File: config.mk
export PLATFORM = asap7
export DESIGN_NAME = mem_stage_flat
export DESIGN_NICKNAME = d
export VERILOG_FILES = /design/src/rtl/pipeline_pkg.sv /design/src/rtl/dmem_if.sv /design/src/rtl/lsu_align.sv /design/src/rtl/mem_stage.sv /design/src/flat_wrapper.sv
export SDC_FILE = /design/constraint.sdc
export NUM_CORES = 1
export LEC_CHECK = 0
export BUFFER_PORTS_ARGS = -buffer_cell BUFx2_ASAP7_75t_R
export CORE_MARGIN = 1.2
export CORE_UTILIZATION = 39
export CORNER = WC
export CTS_CLUSTER_DIAMETER = 25
export DETAILED_ROUTE_END_ITERATION = 12
export HOLD_SLACK_MARGIN = 12.0
export PLACE_DENSITY = 0.8
export SYNTH_ARGS = -nofsm -noshare
export SYNTH_HDL_FRONTEND = slang
export SYNTH_HIERARCHICAL = 1
export SYNTH_MINIMUM_KEEP_SIZE = 0
export SYNTH_SLANG_ARGS = --single-unit
File: constraint.sdc
# times in ps, capacitances in fF
create_clock -name clk -period 505 [get_ports clk]
set_input_delay 101 -clock clk [delete_from_list [all_inputs] [get_ports clk]]
set_output_delay 101 -clock clk [all_outputs]
set_load 2 [all_outputs]
File: src/rtl/pipeline_pkg.sv
// Shared pipeline types for the memory stage: EX/MEM and MEM/WB bundles,
// the memory-stage FSM encoding and the load/store funct3 codes.
package pipeline_pkg;

   localparam int XLEN = 32;

   localparam logic [2:0] F3_B  = 3'b000;
   localparam logic [2:0] F3_H  = 3'b001;
   localparam logic [2:0] F3_W  = 3'b010;
   localparam logic [2:0] F3_BU = 3'b100;
   localparam logic [2:0] F3_HU = 3'b101;

   typedef enum logic [1:0] {IDLE, REQ, RSP, DONE} mem_state_t;

   typedef struct packed {
      logic            mem_read;
      logic            mem_write;
      logic [2:0]      funct3;
      logic [XLEN-1:0] alu_result;
      logic [XLEN-1:0] store_data;
      logic [4:0]      rd;
      logic            reg_write;
      logic [1:0]      result_src;
      logic [XLEN-1:0] pc_plus4;
   } exmem_t;

   typedef struct packed {
      logic [XLEN-1:0] result;
      logic [XLEN-1:0] load_data;
      logic [4:0]      rd;
      logic            reg_write;
      logic [1:0]      result_src;
      logic [XLEN-1:0] pc_plus4;
      logic            fault;
   } memwb_t;

endpackage

File: src/rtl/dmem_if.sv
// Request/response data-memory port; the memory stage is the master.
interface dmem_if;
   import pipeline_pkg::*;

   logic            dmem_req;
   logic            dmem_ready;
   logic            dmem_we;
   logic [XLEN-1:0] dmem_addr;
   logic [3:0]      dmem_be;
   logic [XLEN-1:0] dmem_wdata;
   logic            dmem_rvalid;
   logic [XLEN-1:0] dmem_rdata;

   modport master (
      output dmem_req, dmem_we, dmem_addr, dmem_be, dmem_wdata,
      input  dmem_ready, dmem_rvalid, dmem_rdata
   );

   modport slave (
      input  dmem_req, dmem_we, dmem_addr, dmem_be, dmem_wdata,
      output dmem_ready, dmem_rvalid, dmem_rdata
   );

endinterface

File: src/rtl/lsu_align.sv
// Combinational lane alignment: store byte enables and replicated write data,
// load extraction with sign/zero extension, and access legality.
module lsu_align
   import pipeline_pkg::*;
   (
      input  logic [2:0]      funct3,
      input  logic [1:0]      addr,
      input  logic            is_store,
      input  logic [XLEN-1:0] store_data,
      input  logic [XLEN-1:0] rdata,
      output logic [3:0]      be,
      output logic [XLEN-1:0] wdata,
      output logic [XLEN-1:0] load_data,
      output logic            misaligned,
      output logic            illegal
   );

   logic [XLEN-1:0] shifted;

   always_comb begin
      shifted    = rdata >> {addr, 3'b000};
      be         = 4'b1111;
      wdata      = store_data;
      load_data  = shifted;
      misaligned = 1'b0;
      illegal    = 1'b0;
      case (funct3)
         F3_B: begin
            be        = 4'b0001 << addr;
            wdata     = {4{store_data[7:0]}};
            load_data = {{(XLEN-8){shifted[7]}}, shifted[7:0]};
         end
         F3_H: begin
            be         = 4'b0011 << {addr[1], 1'b0};
            wdata      = {2{store_data[15:0]}};
            load_data  = {{(XLEN-16){shifted[15]}}, shifted[15:0]};
            misaligned = addr[0];
         end
         F3_W: begin
            misaligned = (addr != 2'b00);
         end
         F3_BU: begin
            load_data = {{(XLEN-8){1'b0}}, shifted[7:0]};
            illegal   = is_store;
         end
         F3_HU: begin
            load_data  = {{(XLEN-16){1'b0}}, shifted[15:0]};
            misaligned = addr[0];
            illegal    = is_store;
         end
         default: illegal = 1'b1;
      endcase
      // Reads always fetch the whole word; extraction happens on the way back.
      if (!is_store) be = 4'b1111;
   end

endmodule

File: src/rtl/mem_stage.sv
// Memory-access stage between EX/MEM and MEM/WB: runs one data-memory
// transaction per load/store and stalls upstream until its response returns.
// Define DMEM_TIMEOUT_EN to abort with a bus-error fault after TIMEOUT_CYCLES.
module mem_stage
   import pipeline_pkg::*;
   #(parameter int unsigned TIMEOUT_CYCLES = 64)
   (
      input  logic   clk,
      input  logic   reset,
      input  logic   in_valid,
      input  exmem_t inputs,
      output memwb_t outputs,
      output logic   out_valid,
      output logic   stall,
      output logic   fault,
      dmem_if.master dmem
   );

   mem_state_t      state_q, state_d;
   logic [XLEN-1:0] rdata_q, rdata_d;
   logic            done_fault_q, done_fault_d;

   logic            is_mem, bad_op, legal_mem, timeout;
   logic            req_c, stall_c, valid_c, fault_c;
   logic [3:0]      be;
   logic [XLEN-1:0] wdata, load_data;
   logic            misaligned, illegal;

   lsu_align u_lsu_align (
      .funct3     (inputs.funct3),
      .addr       (inputs.alu_result[1:0]),
      .is_store   (inputs.mem_write),
      .store_data (inputs.store_data),
      .rdata      (rdata_q),
      .be         (be),
      .wdata      (wdata),
      .load_data  (load_data),
      .misaligned (misaligned),
      .illegal    (illegal)
   );

   assign is_mem    = in_valid & (inputs.mem_read | inputs.mem_write);
   assign bad_op    = misaligned | illegal | (inputs.mem_read & inputs.mem_write);
   assign legal_mem = is_mem & ~bad_op;

`ifdef DMEM_TIMEOUT_EN
   localparam int unsigned CNT_W = $clog2(TIMEOUT_CYCLES) + 1;

   logic [CNT_W-1:0] cnt_q, cnt_d;

   // Timeout fires on the cycle whose increment would reach TIMEOUT_CYCLES-1.
   always_comb begin
      cnt_d = cnt_q;
      if (state_d != state_q)
         cnt_d = '0;
      else if (state_q == REQ || state_q == RSP)
         cnt_d = cnt_q + 1'b1;
   end

   assign timeout = (cnt_q == CNT_W'(TIMEOUT_CYCLES - 2));

   always_ff @(posedge clk or negedge reset) begin
      if (!reset) cnt_q <= '0;
      else        cnt_q <= cnt_d;
   end
`else
   assign timeout = 1'b0;
`endif

   always_comb begin
      state_d      = state_q;
      rdata_d      = rdata_q;
      done_fault_d = done_fault_q;
      req_c        = 1'b0;
      stall_c      = 1'b0;
      valid_c      = 1'b0;
      fault_c      = 1'b0;
      unique case (state_q)
         IDLE: begin
            done_fault_d = 1'b0;
            if (legal_mem) begin
               req_c   = 1'b1;
               stall_c = 1'b1;
               state_d = dmem.dmem_ready ? RSP : REQ;
            end else if (in_valid) begin
               // Non-memory ops pass straight through; bad accesses fault here.
               valid_c = 1'b1;
               fault_c = is_mem;
            end
         end
         REQ: begin
            req_c   = 1'b1;
            stall_c = 1'b1;
            if (dmem.dmem_ready) begin
               state_d = RSP;
            end else if (timeout) begin
               state_d      = DONE;
               done_fault_d = 1'b1;
            end
         end
         RSP: begin
            stall_c = 1'b1;
            if (dmem.dmem_rvalid) begin
               if (inputs.mem_read) rdata_d = dmem.dmem_rdata;
               state_d = DONE;
            end else if (timeout) begin
               state_d      = DONE;
               done_fault_d = 1'b1;
            end
         end
         DONE: begin
            valid_c = 1'b1;
            fault_c = done_fault_q;
            state_d = IDLE;
         end
         default: state_d = IDLE;
      endcase
   end

   always_ff @(posedge clk or negedge reset) begin
      if (!reset) begin
         state_q      <= IDLE;
         rdata_q      <= '0;
         done_fault_q <= 1'b0;
      end else begin
         state_q      <= state_d;
         rdata_q      <= rdata_d;
         done_fault_q <= done_fault_d;
      end
   end

   // Control outputs are held low for the whole time reset is asserted.
   assign dmem.dmem_req   = req_c & reset;
   assign stall           = stall_c & reset;
   assign out_valid       = valid_c & reset;
   assign fault           = fault_c & reset;
   assign dmem.dmem_we    = inputs.mem_write;
   assign dmem.dmem_addr  = {inputs.alu_result[XLEN-1:2], 2'b00};
   assign dmem.dmem_be    = be;
   assign dmem.dmem_wdata = wdata;

   always_comb begin
      outputs            = '0;
      outputs.result     = inputs.alu_result;
      outputs.load_data  = load_data;
      outputs.rd         = inputs.rd;
      outputs.reg_write  = inputs.reg_write & ~fault_c;
      outputs.result_src = inputs.result_src;
      outputs.pc_plus4   = inputs.pc_plus4;
      outputs.fault      = fault_c;
   end

endmodule

File: src/flat_wrapper.sv
// flat-port wrapper written by rule: the top's interface ports become plain ports
module mem_stage_flat import pipeline_pkg::*;
#(parameter int unsigned TIMEOUT_CYCLES = 64)
  (clk, reset, in_valid, inputs, outputs, out_valid, stall, fault, dmem_dmem_req, dmem_dmem_we, dmem_dmem_addr, dmem_dmem_be, dmem_dmem_wdata, dmem_dmem_ready, dmem_dmem_rvalid, dmem_dmem_rdata);
  dmem_if dmem_i ();
  input  logic clk;
  input  logic reset;
  input  logic in_valid;
  input  exmem_t inputs;
  output memwb_t outputs;
  output logic out_valid;
  output logic stall;
  output logic fault;
  output wire logic [$bits(dmem_i.dmem_req)-1:0] dmem_dmem_req;
  output wire logic [$bits(dmem_i.dmem_we)-1:0] dmem_dmem_we;
  output wire logic [$bits(dmem_i.dmem_addr)-1:0] dmem_dmem_addr;
  output wire logic [$bits(dmem_i.dmem_be)-1:0] dmem_dmem_be;
  output wire logic [$bits(dmem_i.dmem_wdata)-1:0] dmem_dmem_wdata;
  input wire logic [$bits(dmem_i.dmem_ready)-1:0] dmem_dmem_ready;
  input wire logic [$bits(dmem_i.dmem_rvalid)-1:0] dmem_dmem_rvalid;
  input wire logic [$bits(dmem_i.dmem_rdata)-1:0] dmem_dmem_rdata;
  assign dmem_dmem_req = dmem_i.dmem_req;
  assign dmem_dmem_we = dmem_i.dmem_we;
  assign dmem_dmem_addr = dmem_i.dmem_addr;
  assign dmem_dmem_be = dmem_i.dmem_be;
  assign dmem_dmem_wdata = dmem_i.dmem_wdata;
  assign dmem_i.dmem_ready = dmem_dmem_ready;
  assign dmem_i.dmem_rvalid = dmem_dmem_rvalid;
  assign dmem_i.dmem_rdata = dmem_dmem_rdata;
  mem_stage #(.TIMEOUT_CYCLES(TIMEOUT_CYCLES)) u_core (.clk(clk), .reset(reset), .in_valid(in_valid), .inputs(inputs), .outputs(outputs), .out_valid(out_valid), .stall(stall), .fault(fault), .dmem(dmem_i));
endmodule
==> results.txt, run 1 <==
The die boundary width is approximately 14 um. In the global route stage, M4 resource usage came out at 0.0371. The number of input and output port buffers inserted is 153. The starting DRC count in detailed routing came out at about 150. The cell taking the most area after synthesis is DFFASRHQNx1_ASAP7_75t_R.

The total power after layout is between 0.4 and 0.5 mW. The number of ports placed on the die boundary is around 320. The timing-limited maximum frequency came out at 1890 MHz. The weighted congestion at the end of routability-driven global placement came out at between 0.5 and 0.6. The global routing stage identified its most utilized layer as M2. The worst setup path is of the register to output pin kind. The min-delay analysis places its worst path in the category primary input to register. For this run, asynchronously set or reset flops after synthesis account for 1.00. The endpoint required time on the critical path came out at 404 ps. The post-layout worst setup margin is -23.5 ps. In the synthesized netlist, the cells that appear most often are BUFx2_ASAP7_75t_R, AO21x1_ASAP7_75t_R, AND2x2_ASAP7_75t_R, INVx1_ASAP7_75t_R, DFFASRHQNx1_ASAP7_75t_R. Dividing the final minimum period by the clock period gives 1.05. The post-CTS clock slew at the launch and capture registers of the worst setup and hold paths came out at 33 ps. The number of global-route vias before repair came out at ~4400. For this run the aggregate overflow at the end of global routing stands at 0. The floorplan row count is between 40 and 50. The transition time at the pin with the least slew margin came out at around 220 ps.

BUFx2_ASAP7_75t_R is the most common cell in the netlist. The final count of hold timing violations came out at 0. The initial utilization of the core area, before any placement, comes to 0.399. The final layout contains about 730 nets. The y dimension of the die is roughly 14 um. Counting flops and latches in the post-synthesis netlist gives 34.

Before antenna repair, the detailed router went through 4 iterations. The total wirelength of the detailed-routed design came out at about 1.5 mm. The maximum clock insertion buffer count came out at 2. TritonCTS built the clock tree. The max-cap violation count came out at 0.

The number of max-slew violations in the final report came out at 0. The number of warning messages in the yosys log is 34. The critical path endpoint category is an output pin. Synthesis produced a netlist whose cell count is 510.

The worst setup slack for register-to-register paths is 87 ps. Dividing the detail-routed wire length by the instance count gives between 2 and 2.5 um. The number of filler cells placed in the layout is around 720. The leakage component of the power came out at between 700 and 800 nW. The maximum fanout along the worst path is 12.

Once detailed placement completed, the half-perimeter wirelength came to approximately 1.2 mm. For the final database, setup skew stands at roughly 5.5 ps. The post-synthesis instance area is around 55 sq um. The number of antenna diodes in the final layout is 0. Yosys attributes the largest share of cell area to DFFASRHQNx1_ASAP7_75t_R, BUFx2_ASAP7_75t_R, AO21x1_ASAP7_75t_R, AND5x1_ASAP7_75t_R, AND2x2_ASAP7_75t_R.

The minimum period implied by the final worst setup slack came out at 528 ps. The core box area came out at ~140 sq um. The top-area cell type share of the netlist area is 0.236. The final reports fail on negative setup slack. Setup repair after global routing could not meet its margin everywhere. Setup total negative slack on the finished layout was measured at -478 ps. In this run the tightest slew margin relative to its limit is 0.320. The run finished, with violations left. For this run, global-route usage on M2 was measured as 0.176. The overall die area came out at 202 sq um. The distinct cell type count of the synthesized netlist is 32.

Data on the critical path arrives at its endpoint at between 400 and 500 ps. Buffers inserted during clock tree synthesis total 5. The M3 track demand over resource is 0.155. The overall routing resource usage is 0.0854. Power spread over the standard cell area amounts to 6460 nW/um^2.

The number of DRC violations after detailed routing is 0. The via-per-instance ratio is around 7.1. The synthesis-to-layout area growth came out at 15.3%. Counting every sink on the clock net gives 34. The count of hold buffers inserted by post-cts repair came out at 0.

The launching element type of the critical path is a register. The detail route stage leaves a number of antenna-violating nets equal to 0. The depth of the CTS H-tree came out at 2. Of the cells placed in the final design, the portion with a size suffix greater than 1 is 0.561. The sequential-to-total area share from yosys stat is 0.236. The final setup violation count is 24. The first-pass GRT wire length is ~2.2 mm. The most common flop cell mapped by yosys is DFFASRHQNx1_ASAP7_75t_R. Entering global routing, the biggest net connects 35 pins. CTS placed an instance of BUFx4_ASAP7_75t_R at the clock tree root. IR analysis of the VDD net gives a maximum drop of 2.30 mV.

The mean instance size in the synthesized netlist came out at roughly 0.11 sq um. The worst hold slack is around 76 ps. The via count is 4748. The insertion delay to the later sink of the worst-skew pair is ~80 ps.
==> timing repair <==
action                     4_1_cts  5_1_grt
gates resized for setup         33       13
setup endpoints to repair       24       31
pin swaps                        0        5
hold endpoints to repair         0        0
cloned                           2        0
setup buffers                    3        1
==> layout by cell type (no fill, tap or decap) <==
cell,netlist,layout
BUFx4f_ASAP7_75t_R,0,1
AO221x2_ASAP7_75t_R,12,12
OR2x2_ASAP7_75t_R,17,17
AO221x1_ASAP7_75t_R,4,4
AO32x1_ASAP7_75t_R,1,1
NOR2x1_ASAP7_75t_R,3,3
AO21x2_ASAP7_75t_R,30,31
XOR2x2_ASAP7_75t_R,1,1
BUFx10_ASAP7_75t_R,0,2
NAND2x1_ASAP7_75t_R,3,3
AOI21x1_ASAP7_75t_R,2,2
OR4x2_ASAP7_75t_R,1,1
AND4x1_ASAP7_75t_R,1,1
BUFx3_ASAP7_75t_R,5,12
INVx1_ASAP7_75t_R,43,40
TIELOx1_ASAP7_75t_R,1,2
BUFx4_ASAP7_75t_R,0,5
AND5x1_ASAP7_75t_R,33,33
DFFASRHQNx1_ASAP7_75t_R,34,34
AO21x1_ASAP7_75t_R,73,72
BUFx2_ASAP7_75t_R,142,156
OR3x1_ASAP7_75t_R,2,2
AND2x4_ASAP7_75t_R,1,1
OAI22x1_ASAP7_75t_R,1,1
AOI211x1_ASAP7_75t_R,3,3
AND3x1_ASAP7_75t_R,20,20
AND2x2_ASAP7_75t_R,43,43
OAI21x1_ASAP7_75t_R,1,1
BUFx6f_ASAP7_75t_R,8,16
INVx2_ASAP7_75t_R,2,4
TIEHIx1_ASAP7_75t_R,1,34
OA211x2_ASAP7_75t_R,17,17
AND3x4_ASAP7_75t_R,0,1
INVx3_ASAP7_75t_R,1,3
OA21x2_ASAP7_75t_R,3,3
BUFx12f_ASAP7_75t_R,0,1
==> power by group <==
part           total [mW]  internal, mW  switching [mW]
combinational       0.244         0.126           0.118
clock              0.0484        0.0275          0.0209
sequential          0.114         0.103          0.0106
total               0.406         0.256           0.149
==> worst paths after layout <==
| check | from | to | cells past startpoint |
|---|---|---|---|
| setup / recovery | u_core/rdata_q[23] | outputs[67] | 7 |
| hold / removal | dmem_dmem_ready | u_core/state_q[1] | 3 |
| setup reg to reg | u_core/state_q[0] | u_core/rdata_q[3] | 4 |
| hold reg to reg | u_core/rdata_q[1] | u_core/rdata_q[1] | 2 |
| max in group asynchronous | reset | u_core/rdata_q[13] | 2 |
| min in group asynchronous | reset | u_core/state_q[1] | 2 |
==> metrics by stage <==
stage	std cells	cell area [sq um]	utilization	setup WS (ps)
after global placement	655	60.0	0.439	-4.58
final	669	62.9	0.460	-23.5
after floorplan	544	56.1	-	2.57
after detailed placement	655	60.0	0.439	-20.3
after CTS	668	62.3	0.456	-25.3
after global routing	669	62.9	0.460	-38.7
==> worst max-delay path: stages (launching register included) <==
cell and delay (ps):
DFFASRHQNx1_ASAP7_75t_R 91, INVx2_ASAP7_75t_R 17, AND2x4_ASAP7_75t_R 29, AOI21x1_ASAP7_75t_R 22
AOI211x1_ASAP7_75t_R 51, BUFx6f_ASAP7_75t_R 49, AO221x2_ASAP7_75t_R 58, BUFx6f_ASAP7_75t_R 29
==> flip-flops by register name, summed over array words and instances (netlist names) <==
register	count
u_core/rdata_q	32
u_core/state_q	2
==> cells by family after synthesis <==
logic type | after synthesis | share of synthesized area
AOI/OAI and AO/OA | 147 | 0.282
DFF | 34 | 0.236
buffers and inverters | 201 | 0.257
xor gates and xnor gates | 1 | 0.00294
and+or+nand+nor | 125 | 0.220
other | 2 | 0.00160
==> final cells by class <==
class / instances / area (sq um) / share of cell area
Clock buffer: 7 / 0.919 / 0.0146
Timing Repair Buffer: 186 / 15.1 / 0.241
Tap cell: 86 / 2.51 / 0.0399
Sequential cell: 34 / 12.9 / 0.205
Multi-Input combinational cell: 273 / 27.7 / 0.440
Tie cell: 36 / 1.57 / 0.0250
Clock inverter: 1 / 0.0729 / 0.00116
Inverter: 46 / 2.13 / 0.0338
==> per-layer routing <==
layer / vias to the layer above / routed length, um
M7: - / 0
M6: 0 / 14
M5: 61 / 140
M4: 175 / 235
M3: 383 / 614
M2: 2367 / 480
M1: 1762 / -
Note: power is estimated with default switching activity, not from simulation.
==> inputs of run 2 (changes only) <==
--- a/config.mk
+++ b/config.mk
@@ -7,12 +7,12 @@
 export LEC_CHECK = 0
 export BUFFER_PORTS_ARGS = -buffer_cell BUFx2_ASAP7_75t_R
 export CORE_MARGIN = 1.2
-export CORE_UTILIZATION = 39
+export CORE_UTILIZATION = 43
 export CORNER = WC
 export CTS_CLUSTER_DIAMETER = 25
 export DETAILED_ROUTE_END_ITERATION = 12
 export HOLD_SLACK_MARGIN = 12.0
-export PLACE_DENSITY = 0.8
+export PLACE_DENSITY = 0.83
 export SYNTH_ARGS = -nofsm -noshare
 export SYNTH_HDL_FRONTEND = slang
 export SYNTH_HIERARCHICAL = 1
==> constraint.sdc (replaced) <==
# times in ps, capacitances in fF
create_clock -name clk -period 490 [get_ports clk]
set_input_delay 98 -clock clk [delete_from_list [all_inputs] [get_ports clk]]
set_output_delay 98 -clock clk [all_outputs]
set_load 2 [all_outputs]
==> run 2 against run 1 <==
Against the previous run:
- the run still ends with negative setup slack unresolved
- clock power is 22% lower
- sequential power is 4% higher
- via count is 2.0% lower
- utilization up 4.1 points
- first-iteration DRC count rose by 4.1%
- sequential cell count unchanged
- register-to-register slack improved by 36 ps
- routed wire length down 2.5%
- combinational power up 2%
- total power is 0.68% lower
- die area decreased by 7.8%
- critical path depth unchanged
- critical endpoint is now outputs[62]
- largest power group unchanged
- highest routed layer unchanged
==> results.txt, run 2 (synthesized netlist as in run 1, its figures left out) <==
The run finished, with violations left. The final reports fail on negative setup slack. The ratio of total power to cell area is 6510 nW/um^2 (+0.68%). The post-CTS clock slew at the launch and capture registers of the worst setup and hold paths was 28 ps (-5 ps).

The highest cell delay on the worst timing path was 91 ps (about the same). On the critical path, the stage with the largest delay is an instance of DFFASRHQNx1_ASAP7_75t_R. The TritonCTS clock tree is done. The leakage component of the power is 722 nW (-2.0%). STA classifies the critical path endpoint as an output pin. The overall routing resource usage came out at 0.0898 (+0.00439).

The total non-filler cell area in the finished layout is 62.1 sq um (-1.3%). The number of global-route vias before repair is 4369 (-1.0%). The number of input and output port buffers inserted came to 153 (unchanged).

The via-per-instance ratio came out at 7.05 (-0.69%). The maximum clock insertion buffer count came to 2 (unchanged). The endpoint required time on the critical path came out at 392 ps (-12 ps). The final-stage net count came out at 725 (-0.41%).

The total CTS buffers is 5 (unchanged). The worst hold path belongs to the class primary input to register. The max-cap violation count came out at 0 (unchanged). The worst setup slack for register-to-register paths is 123 ps (+36 ps).

The maximum fanout along the worst path is 12 (unchanged). The depth of the worst register-to-register path is 3 (-1). The worst hold slack came to 80.7 ps (+4.67 ps). The transition time at the pin with the least slew margin is 211 ps (-6.20 ps). The die boundary width came out at 13.7 um (-4.0%). The minimum period implied by the final worst setup slack is 525 ps. Clock tree synthesis selected as its root buffer the cell BUFx4_ASAP7_75t_R. The largest delay contributor family on the critical path is compound AO/OA/AOI/OAI gates.

The synthesis-to-layout area growth is 13.7%. The fraction of layout cells with a size suffix above 1 came out at 0.561 (about the same). The worst register-to-register path begins at u_core/state_q[0].

The post-place instance area is 59.8 sq um (-0.36%). STA classifies the critical path startpoint as a register. The flip-flop count of the largest register after layout was 32 (unchanged). The signal on the critical path passes through INVx2 > AND2x4 > AOI21x1 > AOI211x1 > BUFx6f > AO221x2 > BUFx6f.

The largest net degree at the start of global routing came out at 35 (unchanged). The total buffers and inverters traversed by the critical path is 3 (unchanged). The count of clock tree sinks is 34 (unchanged). The post-layout worst setup margin came out at -34.6 ps (-11.1 ps). The clock skew after layout came out at 3.16 ps (-2.30 ps). The largest voltage drop on the vdd net came out at 2.75 mV (+20%). The diode insertion count for antenna repair came to 0 (unchanged).

The first-pass GRT wire length came out at 2.16 mm (-1.4%). In the layout the commonest cells are BUFx2_ASAP7_75t_R, AO21x1_ASAP7_75t_R, AND2x2_ASAP7_75t_R. The fraction of the core area covered by cells at the end of the flow is 0.501 (+0.0413).

The length of the first detailed-routing pass in iterations came out at 3 (-1). The capturing element of the worst setup path is outputs[62]. The count of hold buffers inserted by post-cts repair came out at 0 (unchanged). The overall die area is 187 sq um (-7.8%). The starting DRC count in detailed routing was 151 (+4.1%). The placed wire-length estimate was 1.20 mm (-1.9%). The final setup violation count came out at 24 (unchanged). The portion of the clock cycle consumed by the worst path in the final layout came out at 1.07. The total wirelength of the detailed-routed design is 1.45 mm (-2.5%). Leaving out fill and tap cells, the most frequent cell in the layout is BUFx2_ASAP7_75t_R. Based on the critical path, the design can be clocked at up to 1910 MHz. The floorplan row count came out at 41 (-4.7%). The most numerous cell type found on the critical path is BUFx6f_ASAP7_75t_R.

The depth of the CTS H-tree is 2 (unchanged). The average wire per cell in the routed design came to 2.19 um (-1.2%). The final count of hold timing violations is 0 (unchanged). The count of antenna-violating nets left after detailed routing was 0 (unchanged). The core box area is 124 sq um (-9.5%). u_core/rdata_q holds more flip-flops than any other register. The critical path starts at u_core/rdata_q[23]. The tightest slew margin relative to the limit was 0.339 (+0.0194). The largest registers in the layout are u_core/rdata_q x32, u_core/state_q x2. The cell count along the critical path is 7 (unchanged). The number of max-slew violations in the final report came out at 0 (unchanged).

The arrival time reported for the critical path endpoint came to 427 ps (about the same). The y dimension of the die is 13.7 um (-4.0%). The insertion delay to the later sink of the worst-skew pair came out at 76 ps (-3 ps). The minimum setup slack after placement is -35.1 ps (-14.7 ps). The overall overflow remaining after global route came out at 0 (unchanged). The number of ports placed on the die boundary was 324 (unchanged). The initial core utilization came out at 0.441 (+0.0417). The weighted congestion at the end of routability-driven global placement came to 0.571 (-3.3%). The number of DRC violations after detailed routing came out at 0 (unchanged).

The via count is 4652 (-2.0%). The endpoint of the worst register-to-register path is u_core/rdata_q[10]. The critical path is of the register to output pin type. Setup repair after global routing could not meet its margin everywhere.
[run 2: cell count changes in the layout (fill, tap and decap cells not counted), sizes merged]
cell / before / now
BUF: 193 / 189
INV: 47 / 46
[run 2: power breakdown]
| part | internal [mW] | total (mW) | switching, mW | leakage (nW) |
|---|---|---|---|---|
| Combinational | 0.127 | 0.248 | 0.120 | 633 |
| Sequential | 0.106 | 0.118 | 0.0112 | 77.5 |
| Clock | 0.0197 | 0.0378 | 0.0181 | 11.6 |
[run 2: through the flow]
| stage | setup TNS [ps] | cells | total power [mW] |
|---|---|---|---|
| final | -684 | 660 | 0.404 |
| after global routing | -1027 | 660 | 0.418 |
| after CTS | -692 | 659 | 0.402 |
| after detailed placement | -579 | 649 | 0.355 |
| after global placement | -303 | 649 | 0.351 |
| after floorplan | 0 | 544 | 0.321 |
[run 2: metal layers]
layer	share of wire	routed length (um)	track usage
M4	0.16	238	0.0405
M3	0.42	608	0.163
M5	0.099	143	0.0544
M6	0.0028	4	0.00575
M7	0	0	0
M2	0.31	453	0.185
[run 2: worst min-delay path, delay by kind of cell]
| kind | cells | cell delay [ps] |
|---|---|---|
| AO/OA/AOI/OAI | 2 | 59 |
| buffers and inverters | 1 | 25 |
[run 2: worst min path at each step]
| stage | startpoint | to | cells past startpoint |
|---|---|---|---|
| after floorplan | reset | u_core/rdata_q[0] | 0 |
| after global placement | u_core/rdata_q[0] | u_core/rdata_q[0] | 2 |
| after detailed placement | u_core/rdata_q[1] | u_core/rdata_q[1] | 2 |
| after CTS | dmem_dmem_ready | u_core/state_q[1] | 3 |
| after global routing | dmem_dmem_ready | u_core/state_q[1] | 3 |
| final | dmem_dmem_ready | u_core/state_q[1] | 3 |
[run 2: timing repair]
item	in CTS	in global routing
setup endpoints to repair	33	27
pin swaps	0	4
setup buffers	2	1
resized for setup	36	5
cloned	2	0
[run 2: final cells by class]
type | instances | area, sq um
Fill cell | 640 | 61.7
Multi-Input combinational cell | 273 | 27.7
Timing Repair Buffer | 183 | 14.7
Sequential cell | 34 | 12.9
Tap cell | 82 | 2.39
Inverter | 46 | 2.13
Tie cell | 36 | 1.57
Clock buffer | 6 | 0.685
==> inputs of run 3 (changes only) <==
--- a/config.mk
+++ b/config.mk
@@ -6,6 +6,7 @@
 export NUM_CORES = 1
 export LEC_CHECK = 0
 export BUFFER_PORTS_ARGS = -buffer_cell BUFx2_ASAP7_75t_R
+export CAP_MARGIN = 20
 export CORE_MARGIN = 1.2
 export CORE_UTILIZATION = 43
 export CORNER = WC
==> constraint.sdc (replaced) <==
# times in ps, capacitances in fF
create_clock -name clk -period 490 [get_ports clk]
set_input_delay 49 -clock clk [delete_from_list [all_inputs] [get_ports clk]]
set_output_delay 49 -clock clk [all_outputs]
set_load 2 [all_outputs]
==> run 3 against run 2 <==
Against the previous run:
- the flow still finishes with violations (negative setup slack)
- die area unchanged
- sequential cell count unchanged
- global-route usage is 0.14 points lower
- total power up 1.2%
- critical path depth unchanged
- routed wire length up 2.3%
- fmax grew 6.7%
- clock skew grew 0.15 ps
- largest power group unchanged
- clock-buffer cell count grew 1
==> results.txt, run 3 (synthesized netlist as in run 1, its figures left out) <==
The flow ran to the end, but the final reports show violations. The checks that failed: negative setup slack. The via-per-instance ratio is 7.27 (+3.1%).

The register name with the most flops is u_core/rdata_q. STA classifies the critical path endpoint as an output pin. The number of global-route vias before repair is 4192 (-4.1%). The clock skew after layout is 3.31 ps (+0.147 ps). The largest voltage drop on the vdd net is 2.58 mV (-6.5%). By startpoint and endpoint, the worst setup path is classified as register to output pin. The count of placed standard cells in the final layout, fillers left out is 658 (-0.30%). The final count of hold timing violations is 0 (unchanged). The post-place instance area came out at 58.8 sq um (-1.7%).

The M3 track demand over resource is 0.162 (-0.000999). The average wire per cell in the routed design came out at 2.25 um (+2.7%). The starting DRC count in detailed routing is 122 (-19%). The timing-limited maximum frequency came out at 2030 MHz (+6.7%). The overall overflow remaining after global route came out at 0 (unchanged). The transition time at the pin with the least slew margin was 216 ps (+4.76 ps). The arrival time reported for the critical path endpoint came out at 443 ps (+16 ps). The maximum fanout along the worst path came to 6 (-6). The weighted congestion at the end of routability-driven global placement is 0.575 (+0.68%). The number of ports placed on the die boundary is 324 (unchanged). The core box area is 124 sq um (unchanged). The die boundary width came out at 13.7 um (unchanged). The via count is 4781 (+2.8%).

The buffer type at the clock tree root is BUFx4_ASAP7_75t_R. The floorplan row count came out at 41 (unchanged). The overall routing resource usage is 0.0884 (-0.00136). The count of antenna-violating nets left after detailed routing is 0 (unchanged). The depth of the worst register-to-register path is 3 (unchanged).

The fraction of layout cells with a size suffix above 1 came out at 0.554 (-0.00673). The most common cell after layout, fill and taps aside is BUFx2_ASAP7_75t_R. The total non-filler cell area in the finished layout is 61.6 sq um (-0.80%). The peak-usage layer in the global routing report is M2. The count of hold buffers inserted by post-cts repair came out at 0 (unchanged). The endpoint required time on the critical path came to 441 ps (+49 ps).

The total CTS buffers came out at 5 (unchanged). The post-CTS clock slew at the launch and capture registers of the worst setup and hold paths is 30 ps (+2 ps). TritonCTS built the clock tree. The final-stage net count came to 721 (-0.55%). The instance count along the most critical hold path is 3 (unchanged). The tightest slew margin relative to the limit is 0.324 (-0.0149). The diode insertion count for antenna repair is 0 (unchanged). The maximum clock insertion buffer count came to 2 (unchanged).

In the layout the commonest cells are BUFx2_ASAP7_75t_R, AO21x1_ASAP7_75t_R, AND2x2_ASAP7_75t_R. The critical path's slowest cell is DFFASRHQNx1_ASAP7_75t_R. The M4 global-route usage is 0.0394 (-0.00108). The ratio of total power to cell area is 6640 nW/um^2 (+2.0%). The critical path goes through INVx2 > AND2x4 > AOI21x1 > AOI211x1 > BUFx3 > AO221x2 > BUFx6f. The number of max-slew violations in the final report came to 0 (unchanged). The placed wire-length estimate was 1.18 mm (-1.5%). The highest cell delay on the worst timing path is 89 ps (about the same). The y dimension of the die came out at 13.7 um (unchanged). The portion of the clock cycle consumed by the worst path in the final layout is 1.00 (-0.0670).

The depth of the CTS H-tree came out at 2 (unchanged). The first-pass GRT wire length is 2.13 mm (-1.4%). The final setup violation count is 7 (-71%). The leakage component of the power came out at 715 nW (-0.91%). The M2 track utilization from global routing is 0.187 (+0.00244). The length of the first detailed-routing pass in iterations came out at 4 (+1). The tightest min-delay check is of the primary input to register type.

The flip-flop count of the largest register after layout is 32 (unchanged). The initial core utilization came out at 0.441 (unchanged). The number of DRC violations after detailed routing is 0 (unchanged). The minimum setup slack after placement was 36.8 ps (+71.9 ps). The total wirelength of the detailed-routed design came out at 1.48 mm (+2.3%). The insertion delay to the later sink of the worst-skew pair came out at 77 ps (about the same).

The worst hold slack is 28.6 ps (-52.1 ps). The number of placed instances, taps included is 639 (-1.5%). The largest net degree at the start of global routing is 35 (unchanged). The count of clock tree sinks was 34 (unchanged). The overall die area is 187 sq um (unchanged). The post-layout worst setup margin is -1.73 ps (+32.8 ps).

The max-cap violation count is 0 (unchanged). The number of input and output port buffers inserted came out at 153 (unchanged). Setup repair after global routing could not meet its margin everywhere. The largest registers in the layout are u_core/rdata_q x32, u_core/state_q x2.

The minimum period implied by the final worst setup slack came out at 492 ps (-32.8 ps). The total power after layout is 0.409 mW (+1.2%). The synthesis-to-layout area growth came out at 12.8%.

STA classifies the critical path startpoint as a register.
-- run 3: cell types whose count changed in the layout (fill, tap and decap cells not counted), moves of 2 or more --
cell                change
BUFx2_ASAP7_75t_R       -2
BUFx3_ASAP7_75t_R       +2
BUFx6f_ASAP7_75t_R      -2
INVx1_ASAP7_75t_R       +2
INVx2_ASAP7_75t_R       -2
-- run 3: timing repair --
action,4_1_cts,5_1_grt
gates cloned,0,3
gates resized for setup,5,41
setup buffers,0,8
pin swaps,0,2
endpoints found under the setup margin,24,16
-- run 3: area by class of cell --
class / count / area [sq um]
Sequential cell: 34 / 12.9
Multi-Input combinational cell: 273 / 27.6
Clock buffer: 7 / 0.656
Tap cell: 82 / 2.39
Timing Repair Buffer: 179 / 14.2
Clock inverter: 1 / 0.0729
Fill cell: 638 / 62.2
Inverter: 46 / 2.10
Tie cell: 36 / 1.57
-- run 3: final timing paths --
| kind | start | to | slack, ps |
|---|---|---|---|
| setup reg to reg | u_core/state_q[0] | u_core/rdata_q[28] | 119 |
| hold / removal | dmem_dmem_ready | u_core/state_q[1] | 29 |
| setup / recovery | u_core/rdata_q[23] | outputs[61] | -2 |
| min in group asynchronous | reset | u_core/rdata_q[29] | 60 |
| max in group asynchronous | reset | u_core/rdata_q[18] | 382 |
| hold reg to reg | u_core/rdata_q[0] | u_core/rdata_q[0] | 105 |
-- run 3: through the flow --
stage | util | TNS, ps
2_1_floorplan | - | 0
3_3_place_gp | 0.475 | 0
3_5_place_dp | 0.475 | 0
4_1_cts | 0.482 | 0
5_1_grt | 0.497 | -193
6_report | 0.497 | -8.91
-- run 3: critical path, delay by kind of cell, from the launching register on --
family / cells / cell delay, ps
AOI/OAI and AO/OA: 3 / 139
DFF: 1 / 89
buffers and inverters: 3 / 104
and+or+nand+nor: 1 / 31
-- run 3: power by group --
group          internal (mW)  switching (mW)
clock                 0.0181          0.0200
combinational          0.130           0.122
sequential             0.106          0.0110
total                  0.255           0.153
-- run 3: layer usage --
layer / vias up / wire length, um
M1: 1748 / -
M2: 2392 / 470
M3: 410 / 640
M4: 189 / 232
M5: 42 / 128
M6: 0 / 10
M7: - / 0
